<file path="src/rtl/sort_job_master.sv">
// sort_job_master: host-side job initiator for the sorting-network accelerator.
// Programs the beat count over AXI-Lite, streams the input beats, starts the
// job, polls for completion, triggers writeback and forwards the results.
module sort_job_master #(
    parameter int unsigned     ADRW     = 32,
    parameter int unsigned     DATW     = 32,
    parameter int unsigned     SDATW    = 128,
    parameter logic [ADRW-1:0] BASE     = '0,
    parameter logic [ADRW-1:0] REG_BEAT = '0,
    parameter logic [ADRW-1:0] REG_CTRL = ADRW'(4),
    parameter logic [ADRW-1:0] REG_STAT = ADRW'(8),
    parameter int unsigned     POLL_GAP = 16
) (
    input  logic              i_clk,
    input  logic              i_rst,
    // job command
    input  logic              i_cmd_valid,
    output logic              o_cmd_ready,
    input  logic [19:0]       i_cmd_beat,
    output logic              o_job_done,
    output logic              o_job_err,
    // input data source
    input  logic [SDATW-1:0]  i_src_tdata,
    input  logic              i_src_tvalid,
    output logic              o_src_tready,
    // to accelerator input
    output logic [SDATW-1:0]  o_axis_tdata,
    output logic              o_axis_tlast,
    output logic              o_axis_tvalid,
    input  logic              i_axis_tready,
    // from accelerator output
    input  logic [SDATW-1:0]  i_res_tdata,
    input  logic              i_res_tlast,
    input  logic              i_res_tvalid,
    output logic              o_res_tready,
    // result sink
    output logic [SDATW-1:0]  o_dst_tdata,
    output logic              o_dst_tlast,
    output logic              o_dst_tvalid,
    input  logic              i_dst_tready,
    // AXI-Lite master
    output logic [ADRW-1:0]   o_awaddr,
    output logic              o_awvalid,
    input  logic              i_awready,
    output logic [DATW-1:0]   o_wdata,
    output logic [DATW/8-1:0] o_wstrb,
    output logic              o_wvalid,
    input  logic              i_wready,
    input  logic [1:0]        i_bresp,
    input  logic              i_bvalid,
    output logic              o_bready,
    output logic [ADRW-1:0]   o_araddr,
    output logic              o_arvalid,
    input  logic              i_arready,
    input  logic [DATW-1:0]   i_rdata,
    input  logic [1:0]        i_rresp,
    input  logic              i_rvalid,
    output logic              o_rready
);

    typedef enum logic [3:0] {
        IDLE,
        WR_BEAT,
        STREAM,
        WR_START,
        POLL_RD,
        POLL_WAIT,
        WR_WB,
        COLLECT,
        FIN
    } state_t;

    localparam logic [15:0] GAP_LAST = 16'(POLL_GAP - 1);

    state_t      state_q, state_d;
    logic [19:0] beat_q, beat_d;
    logic [19:0] cnt_q, cnt_d;
    logic        err_q, err_d;
    logic        aw_done_q, aw_done_d;
    logic        w_done_q, w_done_d;
    logic        ar_done_q, ar_done_d;
    logic [15:0] gap_q, gap_d;

    // AXI-Lite write parameters selected by the current write state
    logic            is_wr;
    logic [ADRW-1:0] wr_off;
    logic [DATW-1:0] wr_val;
    state_t          wr_next;
    logic            aw_hs, w_hs, ar_hs;
    logic            last_beat;

    // only bit0 of the status word carries meaning
    logic unused_rdata;
    assign unused_rdata = ^i_rdata[DATW-1:1];

    assign last_beat = (cnt_q == beat_q - 20'd1);

    // state register and job bookkeeping
    always_ff @(posedge i_clk) begin
        if (i_rst) begin
            state_q   <= IDLE;
            beat_q    <= '0;
            cnt_q     <= '0;
            err_q     <= 1'b0;
            aw_done_q <= 1'b0;
            w_done_q  <= 1'b0;
            ar_done_q <= 1'b0;
            gap_q     <= '0;
        end else begin
            state_q   <= state_d;
            beat_q    <= beat_d;
            cnt_q     <= cnt_d;
            err_q     <= err_d;
            aw_done_q <= aw_done_d;
            w_done_q  <= w_done_d;
            ar_done_q <= ar_done_d;
            gap_q     <= gap_d;
        end
    end

    // register/value/successor for whichever AXI-Lite write is in progress
    always_comb begin
        is_wr   = 1'b0;
        wr_off  = REG_CTRL;
        wr_val  = '0;
        wr_next = IDLE;
        unique case (state_q)
            WR_BEAT: begin
                is_wr   = 1'b1;
                wr_off  = REG_BEAT;
                wr_val  = DATW'(beat_q);
                wr_next = STREAM;
            end
            WR_START: begin
                is_wr   = 1'b1;
                wr_off  = REG_CTRL;
                wr_val  = DATW'(1);
                wr_next = POLL_RD;
            end
            WR_WB: begin
                is_wr   = 1'b1;
                wr_off  = REG_CTRL;
                wr_val  = DATW'(2);
                wr_next = COLLECT;
            end
            default: ;
        endcase
    end

    // next-state logic and all handshake/pass-through outputs
    always_comb begin
        state_d   = state_q;
        beat_d    = beat_q;
        cnt_d     = cnt_q;
        err_d     = err_q;
        aw_done_d = aw_done_q;
        w_done_d  = w_done_q;
        ar_done_d = ar_done_q;
        gap_d     = gap_q;

        o_cmd_ready   = 1'b0;
        o_job_done    = 1'b0;
        o_job_err     = 1'b0;
        o_src_tready  = 1'b0;
        o_axis_tdata  = '0;
        o_axis_tlast  = 1'b0;
        o_axis_tvalid = 1'b0;
        o_res_tready  = 1'b0;
        o_dst_tdata   = '0;
        o_dst_tlast   = 1'b0;
        o_dst_tvalid  = 1'b0;
        o_awaddr      = '0;
        o_awvalid     = 1'b0;
        o_wdata       = '0;
        o_wstrb       = '0;
        o_wvalid      = 1'b0;
        o_bready      = 1'b0;
        o_araddr      = '0;
        o_arvalid     = 1'b0;
        o_rready      = 1'b0;

        aw_hs = 1'b0;
        w_hs  = 1'b0;
        ar_hs = 1'b0;

        if (is_wr) begin
            o_awaddr  = BASE + wr_off;
            o_awvalid = !aw_done_q;
            o_wdata   = wr_val;
            o_wstrb   = '1;
            o_wvalid  = !w_done_q;
            o_bready  = 1'b1;
            aw_hs     = o_awvalid && i_awready;
            w_hs      = o_wvalid && i_wready;
            if (aw_hs) aw_done_d = 1'b1;
            if (w_hs)  w_done_d  = 1'b1;
            if (i_bvalid && (aw_done_q || aw_hs) && (w_done_q || w_hs)) begin
                aw_done_d = 1'b0;
                w_done_d  = 1'b0;
                cnt_d     = '0;
                if (i_bresp != 2'b00) begin
                    err_d   = 1'b1;
                    state_d = FIN;
                end else begin
                    state_d = wr_next;
                end
            end
        end

        unique case (state_q)
            IDLE: begin
                o_cmd_ready = 1'b1;
                if (i_cmd_valid) begin
                    beat_d    = i_cmd_beat;
                    err_d     = 1'b0;
                    cnt_d     = '0;
                    gap_d     = '0;
                    aw_done_d = 1'b0;
                    w_done_d  = 1'b0;
                    ar_done_d = 1'b0;
                    if (i_cmd_beat == 20'd0) begin
                        err_d   = 1'b1;
                        state_d = FIN;
                    end else begin
                        state_d = WR_BEAT;
                    end
                end
            end
            STREAM: begin
                o_axis_tdata  = i_src_tdata;
                o_axis_tvalid = i_src_tvalid;
                o_axis_tlast  = last_beat;
                o_src_tready  = i_axis_tready;
                if (i_src_tvalid && i_axis_tready) begin
                    if (last_beat) begin
                        cnt_d   = '0;
                        state_d = WR_START;
                    end else begin
                        cnt_d = cnt_q + 20'd1;
                    end
                end
            end
            POLL_RD: begin
                o_araddr  = BASE + REG_STAT;
                o_arvalid = !ar_done_q;
                o_rready  = 1'b1;
                ar_hs     = o_arvalid && i_arready;
                if (ar_hs) ar_done_d = 1'b1;
                if (i_rvalid) begin
                    ar_done_d = 1'b0;
                    if (i_rresp != 2'b00) begin
                        err_d   = 1'b1;
                        state_d = FIN;
                    end else if (i_rdata[0]) begin
                        state_d = WR_WB;
                    end else begin
                        gap_d   = '0;
                        state_d = POLL_WAIT;
                    end
                end
            end
            POLL_WAIT: begin
                if (gap_q == GAP_LAST) begin
                    state_d = POLL_RD;
                end else begin
                    gap_d = gap_q + 16'd1;
                end
            end
            COLLECT: begin
                o_dst_tdata  = i_res_tdata;
                o_dst_tvalid = i_res_tvalid;
                o_dst_tlast  = last_beat;
                o_res_tready = i_dst_tready;
                if (i_res_tvalid && i_dst_tready) begin
                    if (i_res_tlast != last_beat) err_d = 1'b1;
                    if (last_beat) begin
                        cnt_d   = '0;
                        state_d = FIN;
                    end else begin
                        cnt_d = cnt_q + 20'd1;
                    end
                end
            end
            FIN: begin
                o_job_done = 1'b1;
                o_job_err  = err_q;
                state_d    = IDLE;
            end
            default: ;
        endcase
    end

endmodule

</file>
<file path="config.mk">
export PLATFORM = asap7
export DESIGN_NAME = sort_job_master
export DESIGN_NICKNAME = d
export VERILOG_FILES = /design/src/rtl/sort_job_master.sv
export SDC_FILE = /design/constraint.sdc
export NUM_CORES = 1
export LEC_CHECK = 0
export BUFFER_PORTS_ARGS = -buffer_cell BUFx2_ASAP7_75t_R
export CELL_PAD_IN_SITES_DETAIL_PLACEMENT = 0
export CELL_PAD_IN_SITES_GLOBAL_PLACEMENT = 1
export CORE_MARGIN = 2.5
export CORE_UTILIZATION = 25
export CORNER = WC
export DETAILED_ROUTE_END_ITERATION = 10
export PLACE_DENSITY_LB_ADDON = 0.1
export SYNTH_ARGS = -nofsm -noshare
export SYNTH_HDL_FRONTEND = slang
export SYNTH_SLANG_ARGS = --single-unit
</file>
<file path="constraint.sdc">
# times in ps, capacitances in fF
create_clock -name i_clk -period 551 [get_ports i_clk]
set_clock_uncertainty 5 [all_clocks]
set_input_delay 110.2 -clock i_clk [delete_from_list [all_inputs] [get_ports i_clk]]
set_output_delay 110.2 -clock i_clk [all_outputs]
set_load 1 [all_outputs]
</file>
Word level (Yosys, flattened, before mapping)
Cells that the tools add are included.
{"block": "classes", "reduce_logical": 22, "eq_ne": 17, "mux": 75, "addsub": 3}
{"op": "$mux 128", "count": 2}
{"op": "$mux 20", "count": 6}
{"op": "$pmux 20 s3", "count": 2}
{"op": "$mux 16", "count": 5}
{"op": "$mux 32", "count": 2}
{"op": "$mux 4", "count": 14}
{"op": "$pmux 16 s3", "count": 1}
{"op": "$mux 1", "count": 37}
{"op": "$pmux 4 s6", "count": 1}
{"op": "$add 20x1->20 const B", "count": 1}
{"op": "$eq 20x20->1", "count": 1}
{"op": "$logic_not 20->1", "count": 1}
{"op": "$sub 20x1->20 const B", "count": 1}
{"op": "$add 16x1->16 const B", "count": 1}
{"op": "$eq 16x4->1 const B", "count": 1}
{"op": "$eq 4x3->1 const B", "count": 4}
{"op": "$ne 2x2->1 const B", "count": 5}
{"op": "$pmux 3 s3", "count": 1}
{"op": "$eq 4x2->1 const B", "count": 2}
{"op": "$logic_and 1x1->1", "count": 7}
{"op": "$reduce_and 6->1", "count": 1}
{"op": "$reduce_bool 2->1", "count": 3}
{"op": "$eq 4x1->1 const B", "count": 1}
{"op": "$eq 4x4->1 const B", "count": 1}
{"op": "other kinds (13)", "count": 16}
{"block": "word_totals", "wordCells": 125, "regBits": 64, "output_inout_bits": 370, "inputBits": 325}

Logic depth before layout (Yosys ltp)
Gate-level depths: netlist of run 1.
{"block": "logic_depth", "ltp_word": 10, "mapped_depth": 11, "mapped_depth_nobuf": 9}

Least setup slack after synthesis of run 1
Ideal clock, no wire load.
{"block": "synth_timing", "kind": "register to register", "from": "register state_q[0]", "to": "register gap_q[14]", "synth_period_minus_slack_ps": 638.0, "required_ps": 517.8, "path_slack_ps": -87.0, "path_stages_with_launch": 10, "t_arrival_ps": 604.8, "setup_time_ps": 28.2, "n_path_buf": 1, "path_cell_list": "DFFHQNx1 BUFx2 INVx1 AND4x1 OAI21x1 AO211x2 OR5x1 OR5x1 XOR2x2 AND2x2"}
{"block": "synth_via", "elab_chain_len": 3, "word_cells_on_any_way": 11, "cone_classes": "eq/ne (7); mux (1); reduce/logical (3)"}
{"element": "from (decl)", "line_no": "75", "rtl": "state_t state_q, state_d;"}
{"element": "from (signal assigned)", "line_no": "110", "rtl": "state_q <= state_d;"}
{"element": "$eq 4x3->1 or $logic_not 4->1 (tied branches)", "line_no": "210", "rtl": "unique case (state_q)"}
{"element": "$ne 2x2->1 (no source line) or $reduce_bool 3->1 (tied branches)"}
{"element": "$reduce_and 6->1 (no source line)"}
{"element": "to (signal assigned)", "line_no": "117", "rtl": "gap_q <= gap_d;"}
{"element": "to (decl)", "line_no": "82", "rtl": "logic [15:0] gap_q, gap_d;"}
Several ways; a longest one is shown, not always the timed one.
A chain may end at the register's enable or synchronous reset.

Worst setup path in the final report of run 1
{"block": "layout_timing", "from": "register beat_q[2]", "to": "output port o_dst_tlast"}
{"block": "layout_via", "elab_chain_len": 3}
{"element": "from (decl)", "line_no": "76", "rtl": "logic [19:0] beat_q, beat_d;"}
{"element": "from (signal assigned)", "line_no": "111", "rtl": "beat_q <= beat_d;"}
{"element": "$sub 20x1->20", "line_no": "96", "rtl": "assign last_beat = (cnt_q == beat_q - 20'd1);"}
{"element": "$eq 20x20->1", "line_no": "96"}
{"element": "$mux 1", "line_no": "210"}
{"element": "to (decl)", "line_no": "38", "rtl": "output logic o_dst_tlast,"}
No other way between the ends.

==> impl_metrics.yaml, run 1 <==
sta:
  hold_viol: 0
  setup_violations: 304
  fin_crit_sh_pct: 120
  fin_crit_ps: 659
  tightest_slew_ps: 159
  rsz0062_at_grt: "yes"
  fin_ws_ps: -108
  fmax_ghz: 1.52
  tns_ps: -12414
  maxSlewHeadroom_pct: 50.5
  slew_violations: 0
setup_path:
  r2r_slack_ps: -75
  reg2regPathDepth: 11
  r2r_end: "cnt_q[14]"
  crit_chain: "AND5x2 > BUFx6f > XNOR2x2 > AND5x1 > AND4x2 > AND3x1 > BUFx3"
  slowest_stage: "DFFHQNx1"
  crit_fanout: 8
  path_delay_family: "simple AND/OR/NAND/NOR gates"
  worst-path-stages: 7
  r2r-start: "beat_q[2]"
  required_ps: 436
  cp-end-kind: "primary output"
  crit_type: "flip-flop to primary output"
  critical_path.max_stage_delay_ps: 96
  crit_path_start_kind: "flip-flop"
  path_buf_inv: 2
  crit_arrival_ps: 544
place:
  placed_area_um2: 153
  gp_congestion: 0.643
  dp_cells: 1751
  hpwl_um: 5830
  port_buffers: 589
detailed_routing:
  drt-wirelength-per-cell_um: 3.75
  drc_errors: 0
  drtPass1Iterations: 4
  postRouteAntennaNets: 0
  drt_iter0_drc: 146
  routed_wl_um: 6970
  vias: 12100
  via_per_inst: 6.50
cells_and_area:
  mostFrequentLayoutCell: "BUFx2"
  stdcell_count: 1860
  area_growth_pct: 108
  fin_nets: 2034
  fin_area_um2: 208
  final_cell_mix: "BUFx2 (447), BUFx6f (295), AND2x4 (244)"
  final_core_util_pct: 52.9
  antenna_cells: 0
  drive_above_1_share_pct: 75.1
clock_network:
  insertion_delay_ps: 96
  cts_root_buf: "BUFx4"
  cts_tree: "done"
  cts.sinks: 64
  clockBufferDepth: 2
  numCtsBuffers: 9
  clk_pin_slew_ps: 40
  cts-htree-levels: 3
floorplan:
  die_w_um: 25.0
  num_rows: 73
  die_y_um: 25.0
  ios: 695
  die-area_um2: 625
  core_area_um2: 393
  start_util_pct: 25.4
job:
  drv_cap: 0
outcome:
  violations: "setup timing"
  outcome: "finished, violations left"
yosys:
  synth_cell_types: 34
  synth_area_um2: 99.9
  syn_inst: 942
  synth-seq-cells: 64
  ys.flop_type: "DFFHQNx1"
  seq_area_frac_synth_pct: 18.7
  syn_avg_cell_area_um2: 0.106
  synthArstFlopShare_pct: 0
  ys_warn_count: 1
power_and_ir_drop:
  power_w: 0.000390
  vdd_drop_max_mv: 1.49
  power.density_mw_per_mm2: 1880
  p_leak_nw: 5190
global_routing:
  grt_pass1_wl_um: 8780
  grt_usage_pct: 12.3
  grt_max_degree: 36
  gr-total-overflow: 0
  first_global_vias: 10800
hold_path:
  hold_start: "i_rst"
  hold_depth: 2
  holdPathEnd: "cnt_q[11]"
  hp-class: "input port to flip-flop"
layout make-up:
type / instances / area [µm²]
Tap cell: 146 / 4.26
Timing Repair Buffer: 846 / 93.1
Inverter: 40 / 1.90
Tie cell: 74 / 3.24
Clock inverter: 4 / 0.423
Clock buffer: 12 / 2.23
Sequential cell: 64 / 18.7
Fill cell: 2005 / 185
Multi-Input combinational cell: 674 / 83.9
power by group:
part           internal [W]  total [W]  switching [W]
registers          0.000113   0.000117     0.00000364
clock network     0.0000696   0.000119      0.0000491
logic             0.0000835   0.000154      0.0000659
worst max-delay path by stage:
stage,from,endpoint,slack [ps]
finish,beat_q[2],o_dst_tlast,-108
global route,beat_q[2],o_dst_tlast,-136
CTS,beat_q[2],o_dst_tlast,-116
detailed placement,i_rvalid,gap_q[14],-40
global placement,i_rvalid,gap_q[14],-39
floorplan,cnt_q[2],cnt_q[19],-62
worst reg2reg max path, delay by kind of cell, from the launching register on:
| kind | cells | stage delay, ps |
|---|---|---|
| buffers and inverters | 3 | 111 |
| xor gates and xnor gates | 1 | 58 |
| and+or+nand+nor | 4 | 216 |
| DFF | 1 | 96 |
| AOI/OAI and AO/OA | 3 | 121 |
registers in the layout, summed over array words and instances, names as in the netlist:
signal	cells
ar_done_q	1
err_q	1
gap_q	16
cnt_q	20
state_q	4
w_done_q	1
beat_q	20
aw_done_q	1
routing by layer:
layer | routed length, µm | GRT usage (%) | vias to the layer above
M1 | - | - | 4488
M5 | 751 | 7.66 | 2
M6 | 5 | 0 | 4
M7 | 0 | 0 | -
M2 | 2360 | 23.3 | 6229
M4 | 1330 | 11.7 | 364
M3 | 2530 | 19.2 | 999
synthesized netlist by cell type, types with 9 or more instances:
cell,count,area [µm²]
OA21x2,13,1.33
INVx1,39,1.71
OR5x1,9,1.05
AO21x1,40,3.50
OA211x2,33,3.85
OR2x2,13,1.14
DFFHQNx1,64,18.7
AND2x2,286,25.0
AOI21x1,18,2.10
XNOR2x2,19,3.05
OR4x1,12,1.22
NOR2x1,36,3.15
AND3x1,32,2.80
OAI21x1,19,2.22
OR3x1,27,2.36
BUFx2,162,11.8
AND4x1,25,2.55
XOR2x2,16,2.57
NAND2x1,35,3.06
through the flow:
step	hold WS [ps]	setup WS, ps
2_1_floorplan	81.8	-61.8
3_3_place_gp	88.1	-39.4
3_5_place_dp	87.2	-39.9
4_1_cts	42.8	-116
5_1_grt	42.0	-136
6_report	46.1	-108
kinds of logic after synthesis:
| group | Yosys count | share of synthesized area (%) |
|---|---|---|
| AOI/OAI and AO/OA | 153 | 18.1 |
| xor gates and xnor gates | 35 | 5.62 |
| buffers and inverters | 204 | 13.8 |
| DFF | 64 | 18.7 |
| other | 1 | 0.0438 |
| and+or+nand+nor | 485 | 43.8 |
repair_timing:
action,CTS,global route
setup buffers,32,46
hold buffers,0,0
endpoints found under the setup margin,317,320
endpoints found under the hold margin,0,0
cloned,23,10
resized for setup,575,499
pin swaps,28,142
No activity file was read; power rests on OpenSTA's default activity.
==> inputs of run 2 (changes only) <==
--- a/config.mk
+++ b/config.mk
@@ -5,7 +5,7 @@
 export SDC_FILE = /design/constraint.sdc
 export NUM_CORES = 1
 export LEC_CHECK = 0
-export BUFFER_PORTS_ARGS = -buffer_cell BUFx2_ASAP7_75t_R
+export BUFFER_PORTS_ARGS = -buffer_cell BUFx3_ASAP7_75t_R
 export CELL_PAD_IN_SITES_DETAIL_PLACEMENT = 0
 export CELL_PAD_IN_SITES_GLOBAL_PLACEMENT = 1
 export CORE_MARGIN = 2.5
==> run 2 against run 1 <==
- the run still ends with setup timing unresolved
- count of clock-buffer cells in the layout unchanged
- cell area is 3.2% higher
- setup slack got worse by 17 ps
- core utilization increased by 1.7 points
- via count rose by 0.55%
- sequential share of layout area decreased by 0.28 points
- routed wire length up 1.4%
- critical path depth increased by 1
- die area unchanged
- combinational power is 8% higher
- global-route usage is 0.51 points higher
- cell count down 0.11%
- largest cell class unchanged
==> impl_metrics.yaml, run 2 (synthesized netlist as in run 1, its figures left out) <==
place:
  gp_congestion: 0.631
  hpwl_um: 5880
  dp_slack_ps: -38.6
  port_buffers: 589
cells_and_area:
  drive_above_1_share_pct: 74.9
  antenna_cells: 0
  final_cell_mix: "BUFx3 (349), BUFx6f (308), AND2x4 (265)"
  reg.largest.list: "beat_q x20, cnt_q x20, gap_q x16"
  mostFrequentLayoutCell: "BUFx3"
  fin_nets: 2032
  area_growth_pct: 115
  fillerInstances: 2024
  multi_input_area_um2: 85.0
  regArea_um2: 18.7
clock_network:
  cts_root_buf: "BUFx4"
  cts-htree-levels: 3
  insertion_delay_ps: 97
  clockBufferDepth: 2
  cts.sinks: 64
  clk_pin_slew_ps: 44
  numCtsBuffers: 9
  cts_tree: "done"
setup_path:
  cpMostUsedCell: "BUFx3"
  critical_path.max_stage_delay_ps: 101
  crit_arrival_ps: 561
  required_ps: 436
  cp-end-kind: "primary output"
  r2r-start: "beat_q[4]"
  crit_fanout: 5
  reg2regPathDepth: 12
  crit_path_start_kind: "flip-flop"
  slowest_stage: "DFFHQNx1"
  crit_chain: "AND5x2 > BUFx3 > AND4x1 > XNOR2x2 > OA211x2 > AND4x2 > AND3x1 > BUFx3"
  crit_start: "beat_q[4]"
  crit_type: "flip-flop to primary output"
global_routing:
  grt_usage_pct: 12.8
  grt_max_degree: 36
  grt_pass1_wl_um: 9140
  gr-total-overflow: 0
  first_global_vias: 11400
hold_path:
  hp-class: "input port to flip-flop"
  hold_depth: 4
  hold_start: "i_arready"
detailed_routing:
  routed_wl_um: 7070
  drt-wirelength-per-cell_um: 3.81
  via_per_inst: 6.54
  vias: 12200
  drc_errors: 0
  postRouteAntennaNets: 0
  drt_iter0_drc: 164
  drtPass1Iterations: 4
outcome:
  violations: "setup timing"
  outcome: "finished, violations left"
floorplan:
  die_y_um: 25.0
  core_area_um2: 393
  die_w_um: 25.0
  start_util_pct: 25.4
  num_rows: 73
  ios: 695
  die-area_um2: 625
sta:
  hold_viol: 0
  tightest_slew_ps: 153
  fin_ws_ps: -125
  maxSlewHeadroom_pct: 52.2
  fin_crit_ps: 676
  setup_violations: 316
  slew_violations: 0
  fin_crit_sh_pct: 123
  whs_ps: 50.2
  rsz0062_at_grt: "yes"
  fmax_ghz: 1.48
power_and_ir_drop:
  p_leak_nw: 5450
  power.density_mw_per_mm2: 1880
  vdd_drop_max_mv: 1.09
job:
  drv_cap: 0
run 2: worst paths after layout:
check                                    to  slack (ps)
worst max-delay path            o_dst_tlast        -125
worst min-delay path              ar_done_q          50
worst max register to register    cnt_q[19]         -88
worst min register to register     gap_q[3]          91
run 2: final cells by class:
cell class,count,area share [%]
repair buffers,844,46.1
inverters,40,0.870
clock inverters,4,0.197
flip-flops and latches,64,8.70
well taps,146,1.99
tie cells,74,1.51
clock buffers,12,1.04
multi-input cells,674,39.6
run 2: report_power, final:
group | internal [W] | leakage [nW] | switching [W] | total (W)
Combinational | 0.0000946 | 5230 | 0.0000666 | 0.000166
Sequential | 0.000113 | 167 | 0.00000392 | 0.000117
Clock | 0.0000696 | 52.0 | 0.0000508 | 0.000121
run 2: through the flow:
| stage | cells | util (%) | power, W | setup TNS (ps) | instance area [µm²] |
|---|---|---|---|---|---|
| 2_1_floorplan | 1015 | - | 0.000200 | -439 | 104 |
| 3_3_place_gp | 1740 | 40.8 | 0.000258 | -1330 | 160 |
| 3_5_place_dp | 1740 | 40.8 | 0.000259 | -1372 | 160 |
| 4_1_cts | 1850 | 52.4 | 0.000397 | -16141 | 206 |
| 5_1_grt | 1858 | 54.6 | 0.000416 | -24406 | 214 |
| 6_report | 1858 | 54.6 | 0.000404 | -18371 | 214 |
run 2: routing by layer:
metal	vias to the layer above	wire length (µm)	global-route usage, %	share of wire, %
M1	4484	-	-	-
M2	6288	2380	24.8	34
M3	1013	2530	20.1	36
M4	368	1340	11.2	19
M5	0	820	8.27	12
M6	0	0	0	0
M7	-	0	0	0
run 2: timing repair:
item / CTS / global route
pin swaps: 53 / 106
gates cloned: 35 / 1
setup buffers: 62 / 36
hold buffers: 0 / 0
resized for setup: 662 / 198
setup endpoints to repair: 318 / 328
run 2: critical path: cells and delay by family (launching register included):
| family | cells | cell delay (ps) |
|---|---|---|
| simple gates | 4 | 223 |
| flops | 1 | 101 |
| compound gates | 1 | 38 |
| xor+xnor | 1 | 36 |
| buf+inv | 2 | 65 |
==> inputs of run 3 (changes only) <==
--- a/config.mk
+++ b/config.mk
@@ -8,10 +8,11 @@
 export BUFFER_PORTS_ARGS = -buffer_cell BUFx3_ASAP7_75t_R
 export CELL_PAD_IN_SITES_DETAIL_PLACEMENT = 0
 export CELL_PAD_IN_SITES_GLOBAL_PLACEMENT = 1
-export CORE_MARGIN = 2.5
-export CORE_UTILIZATION = 25
+export CORE_AREA = 1 1 23 23.2
 export CORNER = WC
 export DETAILED_ROUTE_END_ITERATION = 10
+export DIE_AREA = 0 0 24 24.2
+export MAX_ROUTING_LAYER = M5
 export PLACE_DENSITY_LB_ADDON = 0.1
 export SYNTH_ARGS = -nofsm -noshare
 export SYNTH_HDL_FRONTEND = slang
==> run 3 against run 2 <==
- the flow still finishes with violations (setup timing)
- total power up 6.9%
- cell area down 1.2%
- first-iteration DRC count up 6.1%
- maximum frequency up 5.9%
- combinational power down 2%
- cell count up 0.65%
- sequential power about the same
- critical endpoint unchanged
==> impl_metrics.yaml, run 3 (synthesized netlist as in run 1, its figures left out) <==
detailed_routing:
  postRouteAntennaNets: 0
  drt-wirelength-per-cell_um: 3.35
  wl_m3_um: 2380
  drtPass1Iterations: 4
  via_per_inst: 6.45
  drc_errors: 0
  wl_m2_um: 2500
  drt_iter0_drc: 174
  vias: 12100
  wl_m4_um: 812
  routed_wl_um: 6270
global_routing:
  grt_usage_pct: 15.8
  first_global_vias: 11100
  grt_pass1_wl_um: 8190
  grt_max_degree: 35
  gr-total-overflow: 0
sta:
  hold_viol: 0
  maxSlewHeadroom_pct: 54.9
  fin_ws_ps: -87.2
  fin_crit_sh_pct: 116
  slew_violations: 0
  fin_crit_ps: 638
  whs_ps: 76.2
  setup_violations: 307
  tightest_slew_ps: 144
  fmax_ghz: 1.57
  rsz0062_at_grt: "yes"
setup_path:
  crit_fanout: 4
  crit_arrival_ps: 523
  crit_path_start_kind: "flip-flop"
  cp-end-kind: "primary output"
  reg2regPathDepth: 13
  required_ps: 436
  crit_type: "flip-flop to primary output"
floorplan:
  ios: 695
  die_y_um: 24.2
  die-area_um2: 581
  die_w_um: 24
  start_util_pct: 20.8
  num_rows: 81
  core_area_um2: 479
clock_network:
  cts.sinks: 64
  clockBufferDepth: 2
  cts_tree: "done"
  numCtsBuffers: 9
  ctsHoldBuffers: 0
  cts_root_buf: "BUFx8"
  cts-htree-levels: 3
  insertion_delay_ps: 79
  clk_pin_slew_ps: 23
cells_and_area:
  antenna_cells: 0
  final_cell_mix: "BUFx3 (384), BUFx6f (264), AND2x4 (231)"
  stdcell_count: 1870
  area_growth_pct: 112
  drive_above_1_share_pct: 74.8
  fin_nets: 2028
  mostFrequentLayoutCell: "BUFx3"
  fin_area_um2: 212
  reg.largest.list: "beat_q x20, cnt_q x20, gap_q x16"
outcome:
  outcome: "finished, violations left"
  violations: "setup timing"
place:
  port_buffers: 589
  placed_area_um2: 160
  gp_congestion: 0.822
  dp_cells: 1748
  hpwl_um: 5000
hold_path:
  hold_depth: 2
  hp-class: "input port to flip-flop"
power_and_ir_drop:
  power_w: 0.000432
  power.density_mw_per_mm2: 2040
  p_leak_nw: 5290
  vdd_drop_max_mv: 1.90
job:
  drv_cap: 0
run 3: cell types whose count changed in the layout (fill, tap and decap cells not counted), moves of 3 or more:
cell,change
BUFx6f,-44
BUFx3,+35
AND2x2,+34
AND2x4,-34
BUFx4,-9
BUFx8,+9
BUFx12f,+4
BUFx4f,+3
INVx6,-3
run 3: final cells by class:
type | count | area (µm²)
multi-input cells | 674 | 83.0
flip-flops and latches | 64 | 18.7
fillers | 2479 | 268
clock inverters | 2 | 0.175
repair buffers | 840 | 96.7
inverters | 40 | 1.87
tie cells | 74 | 3.24
well taps | 162 | 4.72
clock buffers | 14 | 3.44
run 3: path summary, 6_finish.rpt:
| path | startpoint | to | slack, ps |
|---|---|---|---|
| setup / recovery | beat_q[1] | o_dst_tlast | -87 |
| hold / removal | i_cmd_beat[7] | beat_q[7] | 76 |
| setup reg to reg | beat_q[2] | err_q | -79 |
| hold reg to reg | aw_done_q | aw_done_q | 90 |
run 3: through the flow:
stage | setup TNS (ps) | worst slack [ps] | utilization, %
after detailed placement | -497 | -41.9 | 33.4
final | -8981 | -87.2 | 44.2
after global routing | -14409 | -111 | 44.2
after CTS | -9227 | -96.6 | 40.5
after global placement | -696 | -40.4 | 33.4
after floorplan | -439 | -61.8 | -
run 3: critical path, cell delays in order (launching register included):
cell,delay [ps]
DFFHQNx1,92
BUFx3,43
XNOR2x2,43
AND3x1,43
OR3x1,30
AND5x1,59
AND4x2,65
AND3x1,42
BUFx3,27
run 3: power by group:
group,switching (W),total [W],internal [W]
clock network,0.0000482,0.000153,0.000104
registers,0.00000387,0.000118,0.000114
logic,0.0000654,0.000162,0.0000911
run 3: per-layer routing:
| layer | up-vias | track usage (%) | part of all wire [%] |
|---|---|---|---|
| M7 | - | - | 0 |
| M6 | 0 | - | 0 |
| M5 | 0 | 6.45 | 9.2 |
| M4 | 391 | 7.20 | 13 |
| M3 | 1020 | 19.6 | 38 |
| M2 | 6178 | 27.5 | 40 |
| M1 | 4476 | - | - |
run 3: repair_timing:
action	4_1_cts	5_1_grt
setup buffers	51	34
gates resized for setup	439	308
gates cloned	30	10
setup endpoints to repair	315	319
pin swaps	53	139
